<file path="config.mk">
export PLATFORM = asap7
export DESIGN_NAME = mem_burst_initiator
export DESIGN_NICKNAME = d
export VERILOG_FILES = /design/src/rtl/mem_burst_initiator.sv
export SDC_FILE = /design/constraint.sdc
export NUM_CORES = 1
export LEC_CHECK = 0
export BUFFER_PORTS_ARGS = -buffer_cell BUFx2_ASAP7_75t_R
export CORE_ASPECT_RATIO = 1.4
export CORE_MARGIN = 1
export CORE_UTILIZATION = 30
export CORNER = BC
export DETAILED_ROUTE_END_ITERATION = 7
export MAX_ROUTING_LAYER = M5
export PLACE_DENSITY_LB_ADDON = 0.25
export SYNTH_ARGS = -nofsm -noshare
export SYNTH_HDL_FRONTEND = slang
export SYNTH_SLANG_ARGS = --single-unit
</file>
<file path="constraint.sdc">
# times in ps, capacitances in fF
create_clock -name clk -period 498 [get_ports clk]
set_input_delay 99.6 -clock clk [delete_from_list [all_inputs] [get_ports clk]]
set_output_delay 99.6 -clock clk [all_outputs]
set_load 1 [all_outputs]
</file>
<file path="src/rtl/mem_burst_initiator.sv">
// Burst sequencer in front of a single-port synchronous memory.
// It accepts a burst command, then either streams write beats into the
// memory or issues reads and returns each word through a response handshake.
// Addresses at or above MEM_DEPTH are never sent to the memory. Those beats
// are dropped (writes) or answered with zero data and rsp_err (reads), and
// they set the sticky error that is reported with done.
module mem_burst_initiator #(
   parameter int DATA_W    = 32,
   parameter int MEM_DEPTH = 8,
   parameter int LEN_W     = 4
) (
   input  logic              clk,
   input  logic              reset,
   input  logic              cmd_valid,
   output logic              cmd_ready,
   input  logic              cmd_rw,
   input  logic [7:0]        cmd_addr,
   input  logic [LEN_W-1:0]  cmd_len,
   input  logic              wdata_valid,
   output logic              wdata_ready,
   input  logic [DATA_W-1:0] wdata,
   output logic              rsp_valid,
   input  logic              rsp_ready,
   output logic [DATA_W-1:0] rsp_data,
   output logic              rsp_err,
   output logic              done,
   output logic              err,
   output logic              mem_valid,
   output logic              mem_rw,
   output logic [7:0]        mem_addr,
   output logic [DATA_W-1:0] mem_din,
   input  logic [DATA_W-1:0] mem_dout
);

   typedef enum logic [2:0] {
      S_IDLE,
      S_WR_DATA,
      S_RD_ISSUE,
      S_RD_WAIT,
      S_RD_RSP,
      S_DONE
   } state_t;

   state_t              state_q, state_d;
   logic [7:0]          cur_q, cur_d;
   logic [LEN_W-1:0]    count_q, count_d;
   logic                err_q, err_d;
   logic                mem_valid_q, mem_valid_d;
   logic                mem_rw_q, mem_rw_d;
   logic [7:0]          mem_addr_q, mem_addr_d;
   logic [DATA_W-1:0]   mem_din_q, mem_din_d;
   logic [DATA_W-1:0]   rsp_data_q, rsp_data_d;
   logic                rsp_err_q, rsp_err_d;

   logic [7:0]          cur_inc;
   logic                cur_oor;
   logic                cmd_oor;
   logic                inc_oor;

   // True when a word address lies outside the attached memory.
   function automatic logic out_of_range(input logic [7:0] a);
      return 32'(a) >= 32'(MEM_DEPTH);
   endfunction

   assign cur_inc = cur_q + 8'd1;
   assign cur_oor = out_of_range(cur_q);
   assign cmd_oor = out_of_range(cmd_addr);
   assign inc_oor = out_of_range(cur_inc);

   // State and datapath registers; asynchronous reset discards any burst.
   always_ff @(posedge clk or posedge reset) begin
      if (reset) begin
         state_q     <= S_IDLE;
         cur_q       <= '0;
         count_q     <= '0;
         err_q       <= 1'b0;
         mem_valid_q <= 1'b0;
         mem_rw_q    <= 1'b0;
         mem_addr_q  <= '0;
         mem_din_q   <= '0;
         rsp_data_q  <= '0;
         rsp_err_q   <= 1'b0;
      end else begin
         state_q     <= state_d;
         cur_q       <= cur_d;
         count_q     <= count_d;
         err_q       <= err_d;
         mem_valid_q <= mem_valid_d;
         mem_rw_q    <= mem_rw_d;
         mem_addr_q  <= mem_addr_d;
         mem_din_q   <= mem_din_d;
         rsp_data_q  <= rsp_data_d;
         rsp_err_q   <= rsp_err_d;
      end
   end

   // Next-state and next-register logic. The memory strobe is registered, so a
   // read is launched on the transition into RD_ISSUE to be seen during it.
   always_comb begin
      state_d     = state_q;
      cur_d       = cur_q;
      count_d     = count_q;
      err_d       = err_q;
      mem_valid_d = 1'b0;
      mem_rw_d    = mem_rw_q;
      mem_addr_d  = mem_addr_q;
      mem_din_d   = mem_din_q;
      rsp_data_d  = rsp_data_q;
      rsp_err_d   = rsp_err_q;

      case (state_q)
         S_IDLE: begin
            if (cmd_valid) begin
               cur_d   = cmd_addr;
               count_d = cmd_len;
               err_d   = 1'b0;
               if (cmd_rw) begin
                  state_d = S_WR_DATA;
               end else begin
                  state_d = S_RD_ISSUE;
                  if (!cmd_oor) begin
                     mem_valid_d = 1'b1;
                     mem_rw_d    = 1'b0;
                     mem_addr_d  = cmd_addr;
                  end
               end
            end
         end

         S_WR_DATA: begin
            if (wdata_valid) begin
               if (cur_oor) begin
                  err_d = 1'b1;
               end else begin
                  mem_valid_d = 1'b1;
                  mem_rw_d    = 1'b1;
                  mem_addr_d  = cur_q;
                  mem_din_d   = wdata;
               end
               cur_d = cur_inc;
               if (count_q == '0) begin
                  state_d = S_DONE;
               end else begin
                  count_d = count_q - 1'b1;
               end
            end
         end

         S_RD_ISSUE: begin
            if (cur_oor) begin
               err_d = 1'b1;
            end
            state_d = S_RD_WAIT;
         end

         S_RD_WAIT: begin
            rsp_err_d  = cur_oor;
            rsp_data_d = cur_oor ? '0 : mem_dout;
            state_d    = S_RD_RSP;
         end

         S_RD_RSP: begin
            if (rsp_ready) begin
               cur_d = cur_inc;
               if (count_q == '0) begin
                  state_d = S_DONE;
               end else begin
                  count_d = count_q - 1'b1;
                  state_d = S_RD_ISSUE;
                  if (!inc_oor) begin
                     mem_valid_d = 1'b1;
                     mem_rw_d    = 1'b0;
                     mem_addr_d  = cur_inc;
                  end
               end
            end
         end

         S_DONE: begin
            state_d = S_IDLE;
         end

         default: begin
            state_d = S_IDLE;
         end
      endcase
   end

   assign cmd_ready   = (state_q == S_IDLE);
   assign wdata_ready = (state_q == S_WR_DATA);
   assign rsp_valid   = (state_q == S_RD_RSP);
   assign rsp_data    = rsp_data_q;
   assign rsp_err     = rsp_err_q;
   assign done        = (state_q == S_DONE);
   assign err         = (state_q == S_DONE) && err_q;
   assign mem_valid   = mem_valid_q;
   assign mem_rw      = mem_rw_q;
   assign mem_addr    = mem_addr_q;
   assign mem_din     = mem_din_q;

endmodule

</file>
==> results.md, run 1 <==
- The run finished with clean final reports.
- The analysis attributes to cell leakage a power of 40.0 nW.
- The wire length per cell after detailed routing is 1.88 um.
- The leading cell type in the layout, fill and taps excluded is BUFx2.
- The M2 global-route usage is 14.4%.
- Wires add up to 1.57 mm.
- In the routed layout, each cell is associated on average with a via count of 6.03.
- Summing the areas of all compound-gate instances in the mapped netlist gives 20.3% of the synthesized area.
- Entering global routing, the biggest net connects 62 pins.
- For this configuration, the core starts out at a cell density of 30.5%.
- The multi-input combinational cell area is 24.7 um^2.
- The post-route netlist has 35.9% of its cells at a drive strength greater than 1.
- After floorplanning, the core was divided into 64 placement rows.
- The global routing stage identified its most utilized layer as M2.
- After routing, the total negative slack on setup checks comes to 0 ps.
- The number of distinct library cells after synthesis is 34.
- The tree is rooted in a BUFx4.
- At the end of routability-driven placement, the weighted congestion stood at 0.614.
- The maximum fanout along the worst path is 21.
- The critical path is of the reg -> out type.
- The final setup violation count is 0.
- The quantity of hold-fixing buffers added after cts is 0.
- The H-tree depth is 3.
- The max-capacitance violation count is 0.
- The average footprint of a synthesized cell is 0.141 um^2.
- Among all flip-flop cells after synthesis, the most frequent one is DFFASRHQNx1.
- For this run, the number of Yosys warnings is 1.
- Summing over every cut layer, the via total after detailed routing is 5043.
- The critical path arrival is 257 ps.
- TritonCTS built the clock tree.
- After synthesis, the share of flip-flops with an asynchronous set or reset is 100%.
- The actual slew at the worst max-slew pin is 216 ps.
- The cell count after synthesis came out at 467.
- After synthesis the netlist holds a flip-flop and latch count of 91.
- The M4 demand-to-capacity share in global routing is 1.73%.
- The final period demand of the worst path is 356 ps.
- The synthesized netlist devotes 16.9% of its cell area to simple gates.
- In this run, CTS created clock tree buffers numbering 9.
- In this run the deepest clock path goes through 2 buffers.
- The M3 global-route usage is 13.0%.
- The xor-xnor portion of the synthesized cell area is 0.244%.
- The setup skew after layout is 3.28 ps.
- The worst voltage drop across the vdd grid is 0.00322 V.
- STA classifies the critical path endpoint as an output port.
- The final hold violation count is 0.
- After Yosys synthesis, full adders, half adders and majority gates account for 0% of the synthesized area.
- The core footprint is 216 um^2.
- The remaining global-route overflow is 0.
- The non-filler instance count after layout is 836.
- The total placed cells including tap cells is 821.
- In this run the count of I/O pins placed on the die edge is 162.
- The floorplan die height is 19.5 um.
- The floorplan step defined a die boundary enclosing 283 um^2.
- The die is 14.5 um wide.
- The kind of launch point of the worst setup path is a flip-flop.
- The number of DRC markers in iteration 0 is 132.
- The power density over cell area is 16800 nW/um^2.
- The worst min-delay path category is reg -> reg.
- The first global-routing pass estimated 2.44 mm of wire.
- During placement, the flow inserted port buffers numbering 161.
- The data required time of the worst path is 398 ps.
- After synthesis, the largest family of logic cells by area is compound AO/OA/AOI/OAI gates.
- The filler cell count in the final layout is 1124.
- Headroom to the max-slew limit came out at 32.3%.
- Clock tree synthesis found a total of 91 sinks.
- The final layout contains 786 nets.
- At the later pin of the worst-skew pair, clock insertion delay measures 49 ps.
- Of the available clock period, the critical path in the final layout requires 71.6%.
- Global routing used 8.82% of the available tracks.
- The clock transition at the register clock pins on the worst setup and hold paths after CTS is 19 ps.
- After synthesis, flip-flops and latches occupy 52.4% of the total area.
- For this run, the top clock speed supported by timing is 2.81 GHz.
- The register cell area after layout is 34.5 um^2.
- The post-cts resize count is 0.
- Setup repair after global routing left no endpoint under its margin.
- The post-CTS setup-driven buffer insertion count is 0.
- The via count of the first global-routing pass came to 4850.
- The max-slew violation count was 0.
- The library cells used most frequently in the layout, excluding fill and tap cells, are BUFx2 (163), INVx1 (93), DFFASRHQNx1 (91), TIEHIx1 (91), AO21x1 (53).
- The number of optimization iterations in the first detailed-route pass is 4.
- The layout overhead on the synthesized area is 28.8%.
- The number of antenna cells inserted is 0.
- The number of nets with antenna violations after routing is 0.
- The synthesized netlist occupies a cell area of 65.8 um^2.
- The HPWL after detailed placement is 1.17 mm.
- After detailed routing, the number of remaining DRC violations is 0.
[metal layers]
layer / vias to the layer above / wire, um
M1: 1896 / -
M2: 2738 / 586
M3: 290 / 747
M4: 119 / 102
M5: 0 / 135
M6: 0 / 0
M7: - / 0
[final cells by class]
class / count / area share [%]
Timing Repair Buffer: 163 / 14.0
Clock inverter: 1 / 0.0860
Clock buffer: 14 / 1.94
Tie cell: 91 / 4.69
Multi-Input combinational cell: 252 / 29.1
Inverter: 96 / 5.04
Sequential cell: 91 / 40.7
Tap cell: 128 / 4.40
[registers in the layout, indices dropped and copies added (netlist names)]
name,flops
mem_din,32
state_q,3
mem_valid,1
rsp_data,32
mem_rw,1
rsp_err,1
cur_q,8
err_q,1
mem_addr,8
count_q,4
[per-stage QoR]
step	util [%]	area [um^2]	power [W]	setup WS, ps	hold slack, ps
floorplan	-	69.7	0.00111	232	37.0
global placement	38.5	83.1	0.00126	180	38.4
detailed placement	38.5	83.1	0.00127	175	38.8
CTS	39.3	84.8	0.00144	140	38.9
global route	39.3	84.8	0.00149	127	39.6
finish	39.3	84.8	0.00143	142	38.7
[final timing paths]
path / from / end / slack (ps) / depth (start not counted)
hold / removal: mem_rw / mem_rw / 39 / 1
setup reg to reg: cur_q[4] / mem_din[20] / 163 / 6
hold reg to reg: mem_rw / mem_rw / 39 / 1
min in group asynchronous: reset / rsp_data[26] / 93 / 2
max in group asynchronous: reset / mem_din[6] / 308 / 3
setup / recovery: state_q[1] / rsp_valid / 142 / 4
[worst max-delay path: stages, from the launching register on]
cell and delay [ps]:
DFFASRHQNx1 92, INVx1 36, OR3x1 35, INVx1 22, BUFx2 20
[power breakdown]
| group | internal [W] | switching (W) | leakage (nW) |
|---|---|---|---|
| registers | 0.000424 | 0.0000965 | 10.3 |
| clock network | 0.0000808 | 0.0000894 | 1.35 |
| logic | 0.000372 | 0.000364 | 28.4 |
| total | 0.000877 | 0.000550 | 40.0 |
[logic make-up (layout without fill, tap and decap cells)]
kind of cell	after synthesis	in the layout
compound gates	129	129
xor+xnor	1	1
buf+inv	123	274
simple gates	122	122
flops	91	91
other cells	1	91
[cells in the mapped netlist, types with 3 or more instances]
master / n / area share [%]
BUFx2: 17 / 1.9
AO21x1: 53 / 7.0
OA211x2: 5 / 0.89
OAI22x1: 3 / 0.66
AND3x1: 46 / 6.1
NOR2x1: 6 / 0.80
DFFASRHQNx1: 91 / 52
OR3x1: 7 / 0.93
BUFx6f: 4 / 0.89
OAI21x1: 4 / 0.71
OR4x1: 4 / 0.62
AND2x2: 13 / 1.7
BUFx3: 6 / 0.80
AO32x1: 7 / 1.2
AO22x1: 3 / 0.60
OA22x2: 4 / 0.89
INVx1: 94 / 6.2
OA21x2: 41 / 6.4
AOI21x1: 4 / 0.71
NAND2x1: 38 / 5.1
Note: power is estimated with default switching activity, not from simulation.
==> inputs of run 2 (changes only) <==
--- a/config.mk
+++ b/config.mk
@@ -5,6 +5,7 @@
 export SDC_FILE = /design/constraint.sdc
 export NUM_CORES = 1
 export LEC_CHECK = 0
+export ABC_AREA = 1
 export BUFFER_PORTS_ARGS = -buffer_cell BUFx2_ASAP7_75t_R
 export CORE_ASPECT_RATIO = 1.4
 export CORE_MARGIN = 1
==> constraint.sdc (replaced) <==
# times in ps, capacitances in fF
create_clock -name clk -period 313 [get_ports clk]
set_input_delay 62.6 -clock clk [delete_from_list [all_inputs] [get_ports clk]]
set_output_delay 62.6 -clock clk [all_outputs]
set_load 1 [all_outputs]
==> run 2 against run 1 <==
First-iteration DRC count fell by 20%. Highest routed layer unchanged. Critical path depth is 6 higher. Die area up 3.3%. Register-to-register slack got worse by 120 ps.
==> results.md, run 2 <==
- The run finished with clean final reports.
- The die span in x is 14.7 um (+1.6%).
- The fraction of the cycle the final worst path needs is 85.4%.
- The switching power summed over all nets was 0.000781 W (+42%).
- The classification of the worst setup path is reg -> reg.
- The floorplan die height is 19.8 um (+1.7%).
- The number of clock sinks seen by CTS is 91 (unchanged).
- The detailed-route DRC error count is 0 (unchanged).
- The total negative setup slack is 0 ps (unchanged).
- The final routed wirelength across all metal layers was 1.51 mm (-4.1%).
- The data required time of the worst path is 348 ps (-50 ps).
- The setup skew after layout is 3.63 ps (+0.352 ps).
- The number of antenna cells inserted came to 0 (unchanged).
- The synthesized netlist cell count was 489 (+4.7%).
- The stage delay of the slowest cell on the critical path is 60 ps (-31 ps).
- The total internal power is 0.00114 W (+29%).
- The placer congestion estimate is 0.590 (-3.9%).
- By area the synthesized netlist is led by DFFASRHQNx1 (51%), INVx1 (8.5%), OAI21x1 (7.9%), NAND2x1 (7.6%), AO22x1 (6.3%).
- The number of distinct library cells after synthesis was 30 (-12%).
- The clock latency on the worst-skew pair came to 49 ps (about the same).
- The number of vias in the routed layout is 4879 (-3.3%).
- Clock tree synthesis selected as its root buffer the cell BUFx4.
- The number of buffers created by CTS is 9 (unchanged).
- The power after layout is 0.00192 W (+34%).
- Leaving out fill and tap cells, the most frequent cell in the layout is BUFx2.
- The depth of the most critical reg-to-reg path is 10 (+4).
- The library cells used most frequently in the layout, excluding fill and tap cells, are BUFx2 (162), INVx1 (132), DFFASRHQNx1 (91), TIEHIx1 (91), NAND2x1 (59).
- The actual slew at the worst max-slew pin is 143 ps (-73.3 ps).
- The area of the mapped netlist is 68.3 um^2 (+3.7%).
- The post-CTS setup-driven buffer insertion count is 0 (unchanged).
- The endpoint of the worst register-to-register path is mem_rw.
- The number of synthesized register bits is 91 (unchanged).
- The max-capacitance violation count is 0 (unchanged).
- The post-cts resize count is 0 (unchanged).
- The maximum number of pins on one net before global-route repair is 34 (-45%).
- The post-placement cell area is 86.9 um^2 (+4.6%).
- The CTS tree is done.
- The fraction of power consumed by combinational cells is 51.3% (-0.3 points).
- The starting utilization of the core area was 30.7% (+0.13 points).
- The sequential fraction of design power is 33.2% (-3.3 points).
- The average footprint of a synthesized cell was 0.140 um^2 (-0.92%).
- The flop-to-flop setup slack is 46 ps (-117 ps).
- The share of synthesized area occupied by flip-flops and latches was 50.5% (-1.9 points).
- The remaining global-route overflow is 0 (unchanged).
- The core footprint is 223 um^2 (+3.3%).
- The number of ports placed on the die boundary is 162 (unchanged).
- The worst voltage drop across the vdd grid is 0.00344 V (+6.8%).
- The cell depth of the worst hold path came to 3 (+2).
- The area of the die is 293 um^2 (+3.3%).
- The number of rows in the core area is 65 (+1.6%).
- The quantity of hold-fixing buffers added after cts was 0 (unchanged).
- The final design instance area without fill came to 88.8 um^2 (+4.8%).
- Setup repair after global routing left no endpoint under its margin.
- The count of port buffers added during placement was 161 (unchanged).
- The signal on the critical path passes through INVx2 -> AND3x1 -> NAND2x2 -> NAND2x2 -> AOI21x1 -> INVx4 -> NOR2x2 -> INVx4 -> NOR2x2 -> OAI21x1.
- STA classifies the critical path startpoint as a flip-flop.
- The worst hold path begins at wdata[26].
- The smallest clock period supported by the final layout is computed as 267 ps.
- The type of element capturing the critical path is a flip-flop.
- The reported leakage power is 39.1 nW (-2.4%).
- The first-pass GRT wire length came to 2.33 mm (-4.4%).
- The final setup violation count was 0 (unchanged).
- Yosys instantiated no cell more often than INVx1.
- The detailed placer's ending HPWL came to 1.19 mm (+1.5%).
- The number of DRC markers in iteration 0 came to 106 (-20%).
- The share of layout cells above drive strength 1 is 30.1% (-5.7 points).
- The H-tree depth is 3 (unchanged).
- The largest area contributor in the netlist is DFFASRHQNx1.
- The async set or reset register ratio after synthesis is 100% (unchanged).
- The number of nets with antenna violations after routing is 0 (unchanged).
- The number of optimization iterations in the first detailed-route pass was 3 (-1).
- The power density over cell area is 21600 nW/um^2 (+28%).
- The area growth from synthesis to layout is 30.1%.
- By count the netlist is led by INVx1 (133), DFFASRHQNx1 (91), NAND2x1 (59), OAI21x1 (46), AO22x1 (33).
- The final net count is 820 (+4.3%).
- The critical path arrival is 303 ps (+46 ps).
- The total global-route track usage was 8.35% (-0.48 points).
- The via count normalized by instance count is 5.59 (-7.4%).
- The maximum fanout along the worst path is 13 (-38%).
- The largest buffer count on any clock path is 2 (unchanged).
- The count of yosys warnings during synthesis is 1 (unchanged).
- Among all stages on the critical path, the largest delay is contributed by DFFASRHQNx1.
- The origin of the critical flop-to-flop path is state_q[0].
- The net switching share of the total power was 40.8% (+2.2 points).
- The final hold violation count came to 0 (unchanged).
- The clock network power share is 15.5% (+3.6 points).
- For hold timing, the worst endpoint is mem_din[26].
- The wire length per cell after detailed routing is 1.73 um (-8.1%).
- The post-layout utilization of the core is 39.9% (+0.56 points).
- In the synthesized netlist the dominant register cell turns out to be DFFASRHQNx1.
- The clock transition at the register clock pins on the worst setup and hold paths after CTS is 20 ps (about the same).
- The worst max-slew margin expressed relative to the limit is 55.2% (+23 points).
- The top cell type's share of synthesized area was 50.5% (-1.9 points).
- The max-slew violation count is 0 (unchanged).
- The worst min-delay path category is in -> reg.
- The fmax is 3.74 GHz.
- The via count of the first global-routing pass is 4620 (-4.7%).
## run 2: cell types whose count changed in the layout (fill, tap and decap cells not counted), sizes merged, moves of 5 or more
cell / delta
NAND2: +23
AO21: -39
OR3: -7
AND3: -36
OAI21: +42
OA21: -32
BUF: +5
NAND3: +7
INV: +42
NOR2: +22
AO22: +30
OA211: -5
AO32: -6
AND2: -5
## run 2: metal layers
| layer | global-route usage [%] | wire length, um |
|---|---|---|
| M2 | 13.8 | 588 |
| M7 | - | 0 |
| M6 | - | 0 |
| M3 | 12.1 | 669 |
| M4 | 2.00 | 110 |
| M5 | 3.72 | 140 |
## run 2: how the worst max path moves through the flow
| stage | endpoint | cells after the start | slack [ps] | from |
|---|---|---|---|---|
| global route | mem_rw | 10 | 38 | state_q[0] |
| detailed placement | mem_rw | 10 | 53 | state_q[0] |
| global placement | mem_rw | 10 | 56 | state_q[0] |
| CTS | mem_rw | 10 | 47 | state_q[0] |
| floorplan | mem_rw | 8 | 77 | cur_q[0] |
| finish | mem_rw | 10 | 46 | state_q[0] |
## run 2: power by group through the flow
stage	combinational [W]	sequential [W]	clock [W]
2_1_floorplan	0.000783	0.000642	0
3_3_place_gp	0.000992	0.000649	0
3_5_place_dp	0.000993	0.000650	0
4_1_cts	0.000997	0.000638	0.000306
5_1_grt	0.00104	0.000644	0.000318
6_report	0.000983	0.000637	0.000296
## run 2: cell families (layout without fill, tap and decap cells)
kind of cell | count (synthesis) | after routing | share of synthesized area [%]
buffers and inverters | 157 | 321 | 11.3
and+or+nand+nor | 119 | 119 | 16.9
AOI/OAI and AO/OA | 115 | 115 | 19.7
DFF | 91 | 91 | 50.5
other | 1 | 91 | 0.0641
xor gates and xnor gates | 6 | 6 | 1.41
## run 2: per-stage QoR
stage / cells / hold WS [ps] / worst slack, ps
6_report: 873 / 22.1 / 45.8
3_5_place_dp: 857 / 38.5 / 52.7
3_3_place_gp: 857 / 38.5 / 55.6
4_1_cts: 873 / 19.0 / 47.3
5_1_grt: 873 / 17.7 / 38.3
2_1_floorplan: 579 / 35.1 / 76.7
## run 2: final cells by class
| type | instances | area [um^2] |
|---|---|---|
| Tap cell | 130 | 3.79 |
| Inverter | 137 | 6.12 |
| Multi-Input combinational cell | 240 | 26.0 |
| Sequential cell | 91 | 34.5 |
| Fill cell | 1178 | 134 |
| Clock buffer | 14 | 1.81 |
| Tie cell | 91 | 3.98 |
| Clock inverter | 2 | 0.175 |
| Timing Repair Buffer | 168 | 12.5 |
## run 2: critical path: cells and delay by family (launching register included)
family / cells / cell delay [ps]
buffers and inverters: 3 / 53
AND/OR/NAND/NOR: 5 / 99
AO/OA/AOI/OAI: 2 / 33
flip-flops: 1 / 60
==> inputs of run 3 (changes only) <==
--- a/config.mk
+++ b/config.mk
@@ -9,11 +9,13 @@
 export BUFFER_PORTS_ARGS = -buffer_cell BUFx2_ASAP7_75t_R
 export CORE_ASPECT_RATIO = 1.4
 export CORE_MARGIN = 1
-export CORE_UTILIZATION = 30
+export CORE_UTILIZATION = 49
 export CORNER = BC
+export CTS_BUF_LIST = BUFx8_ASAP7_75t_R
 export DETAILED_ROUTE_END_ITERATION = 7
 export MAX_ROUTING_LAYER = M5
 export PLACE_DENSITY_LB_ADDON = 0.25
+export SLEW_MARGIN = 20
 export SYNTH_ARGS = -nofsm -noshare
 export SYNTH_HDL_FRONTEND = slang
 export SYNTH_SLANG_ARGS = --single-unit
==> run 3 against run 2 <==
Clock power up 6%. Sequential power about the same. Non-clock buffer count down 1. First-iteration DRC count up 6.6%. Maximum frequency up 1.1%. Cell area down 0.80%. Clock-buffer cell count down 4. Critical path type unchanged. Critical endpoint unchanged.
==> results.md, run 3 (synthesis results as in run 2) <==
- The area of the die is 191 um^2 (-35%).
- The fmax was 3.78 GHz (+1.1%).
- The signal on the critical path passes through INVx2 -> AND3x1 -> NAND2x2 -> NAND2x2 -> AOI21x1 -> INVx4 -> NOR2x2 -> INVx4 -> NOR2x2 -> OAI21x1.
- The reported leakage power came to 39.2 nW (+0.29%).
- The area growth from synthesis to layout is 29.1%.
- The number of rows in the core area is 51 (-22%).
- The total internal power is 0.00114 W (+0.82%).
- The number of vias in the routed layout is 4857 (-0.45%).
- The max-slew violation count is 0 (unchanged).
- The via count of the first global-routing pass is 4835 (+4.7%).
- The final setup violation count is 0 (unchanged).
- The number of clock sinks seen by CTS is 91 (unchanged).
- The data required time of the worst path is 341 ps (-8 ps).
- The max-capacitance violation count is 0 (unchanged).
- The number of antenna cells inserted is 0 (unchanged).
- The total global-route track usage is 12.0% (+3.7 points).
- Setup repair after global routing left no endpoint under its margin.
- The core footprint is 137 um^2 (-39%).
- The sequential fraction of design power came to 32.9% (-0.3 points).
- The remaining global-route overflow is 0 (unchanged).
- The flow ran to the end, and the final reports show no timing, DRC or antenna violations.
- The final period demand of the worst path was 264 ps (-2.83 ps).
- The slowest stage cell on the critical path is DFFASRHQNx1.
- The fraction of the cycle the final worst path needs is 84.5% (-0.91 points).
- The actual slew at the worst max-slew pin is 135 ps (-8.18 ps).
- The setup skew after layout is 3.24 ps (-0.396 ps).
- The die span in x is 12.0 um (-19%).
- The critical path arrival came to 292 ps (-10 ps).
- The net switching share of the total power is 41.1% (+0.31 points).
- The placer congestion estimate is 0.608 (+3.0%).
- The quantity of hold-fixing buffers added after cts is 0 (unchanged).
- The wire length per cell after detailed routing is 1.68 um (-2.7%).
- The number of buffers created by CTS is 9 (unchanged).
- The detailed placer's ending HPWL came to 1.14 mm (-4.2%).
- The share of layout cells above drive strength 1 is 29.9% (-0.23 points).
- The worst slack at placement was 52.8 ps (+0.138 ps).
- The final routed wirelength across all metal layers is 1.42 mm (-5.9%).
- The library cell used most frequently in the layout, excluding fill and tap cells, is BUFx2.
- The number of DRC markers in iteration 0 is 113 (+6.6%).
- The via count normalized by instance count is 5.75 (+3.0%).
- The detailed-route DRC error count is 0 (unchanged).
- The final hold violation count is 0 (unchanged).
- STA classifies the critical path endpoint as a flip-flop.
- The maximum fanout along the worst path is 13 (unchanged).
- The filler cell count in the final layout is 749 (-36%).
- The worst voltage drop across the vdd grid was 0.00660 V (+92%).
- The stage delay of the slowest cell on the critical path came to 58 ps (-2 ps).
- The number of optimization iterations in the first detailed-route pass was 4 (+1).
- The count of port buffers added during placement is 161 (unchanged).
- The first-pass GRT wire length came to 2.33 mm (+0.17%).
- The clock latency on the worst-skew pair is 42 ps (-8 ps).
- The fraction of power consumed by combinational cells is 50.8% (-0.5 points).
- The root buffer cell chosen for the clock tree is BUFx8.
- The floorplan die height is 16.0 um (-20%).
- The number of ports placed on the die boundary was 162 (unchanged).
- The final net count was 819 (-0.12%).
- The power density over cell area is 22000 nW/um^2 (+2.2%).
- The H-tree depth came to 3 (unchanged).
- STA classifies the critical path startpoint as a flip-flop.
- The classification of the worst setup path is reg -> reg.
- The largest buffer count on any clock path is 2 (unchanged).
- The worst max-slew margin expressed relative to the limit is 57.8% (+2.6 points).
- TritonCTS built the clock tree.
- The number of nets with antenna violations after routing was 0 (unchanged).
- In the layout the commonest cells are BUFx2 (161), INVx1 (133), DFFASRHQNx1 (91), TIEHIx1 (91), NAND2x1 (59).
- The total negative setup slack came to 0 ps (unchanged).
- The clock transition at the register clock pins on the worst setup and hold paths after CTS was 15 ps (-5 ps).
- The worst min-delay path category is in -> reg.
- The starting utilization of the core area is 49.9% (+19 points).
- The final setup slack of the worst path is 48.6 ps (+2.83 ps).
- The post-CTS setup-driven buffer insertion count is 0 (unchanged).
- The clock network power share is 16.2% (+0.7 points).
- The maximum number of pins on one net before global-route repair is 49 (+44%).
- The post-cts resize count came to 0 (unchanged).
- The switching power summed over all nets is 0.000797 W (+2.1%).
## run 3: cell count changes in the layout (fill, tap and decap cells not counted), moves of 2 or more
| cell | change |
|---|---|
| BUFx4 | -9 |
| BUFx8 | +8 |
| BUFx12 | -2 |
| INVx5 | +2 |
## run 3: power groups by stage
stage          clock network [W]  logic, W  registers [W]
3_5_place_dp                   0  0.000990       0.000649
3_3_place_gp                   0  0.000978       0.000647
5_1_grt                 0.000331   0.00104       0.000646
2_1_floorplan                  0  0.000783       0.000642
4_1_cts                 0.000318  0.000994       0.000640
6_report                0.000315  0.000987       0.000639
## run 3: final timing paths
| kind | startpoint | endpoint | slack, ps | cells past startpoint |
|---|---|---|---|---|
| min | wdata[12] | mem_din[12] | 31 | 3 |
| max reg2reg | state_q[0] | mem_rw | 49 | 10 |
| min reg2reg | count_q[3] | count_q[3] | 37 | 1 |
| max in group asynchronous | reset | mem_addr[2] | 187 | 3 |
| min in group asynchronous | reset | rsp_data[7] | 35 | 2 |
| max | state_q[0] | mem_rw | 49 | 10 |
## run 3: area by class of cell
cell class	count	area (um^2)	area share [%]
Clock buffer	10	1.75	1.99
Clock inverter	6	0.481	0.546
Inverter	137	6.12	6.95
Multi-Input combinational cell	240	26.0	29.5
Sequential cell	91	34.5	39.1
Tap cell	102	2.97	3.38
Tie cell	91	3.98	4.52
Timing Repair Buffer	167	12.3	14.0
## run 3: layer usage
| layer | global-route usage (%) | part of all wire (%) | routed length [um] | vias up |
|---|---|---|---|---|
| M1 | - | - | - | 1895 |
| M7 | - | 0 | 0 | - |
| M5 | 6.12 | 10 | 145 | 0 |
| M3 | 18.1 | 48 | 685 | 282 |
| M4 | 2.06 | 6.9 | 98 | 113 |
| M6 | - | 0 | 0 | 0 |
| M2 | 19.4 | 35 | 490 | 2567 |
## run 3: critical path: cells and delay by family, from the launching register on
kind | cells | cell delay (ps)
buffers and inverters | 3 | 53
AND/OR/NAND/NOR | 5 | 99
AO/OA/AOI/OAI | 2 | 34
flip-flops | 1 | 58
## run 3: metrics by stage
step                      util [%]  instances  hold slack [ps]  power [W]  cell area [um^2]
after floorplan                  -        579             35.1    0.00142              72.2
after global placement        62.8        828             36.2    0.00163              85.9
after detailed placement      62.8        828             36.6    0.00164              85.9
after CTS                     64.4        844             29.5    0.00195              88.1
after global routing          64.4        844             28.5    0.00202              88.1
final                         64.4        844             30.6    0.00194              88.1
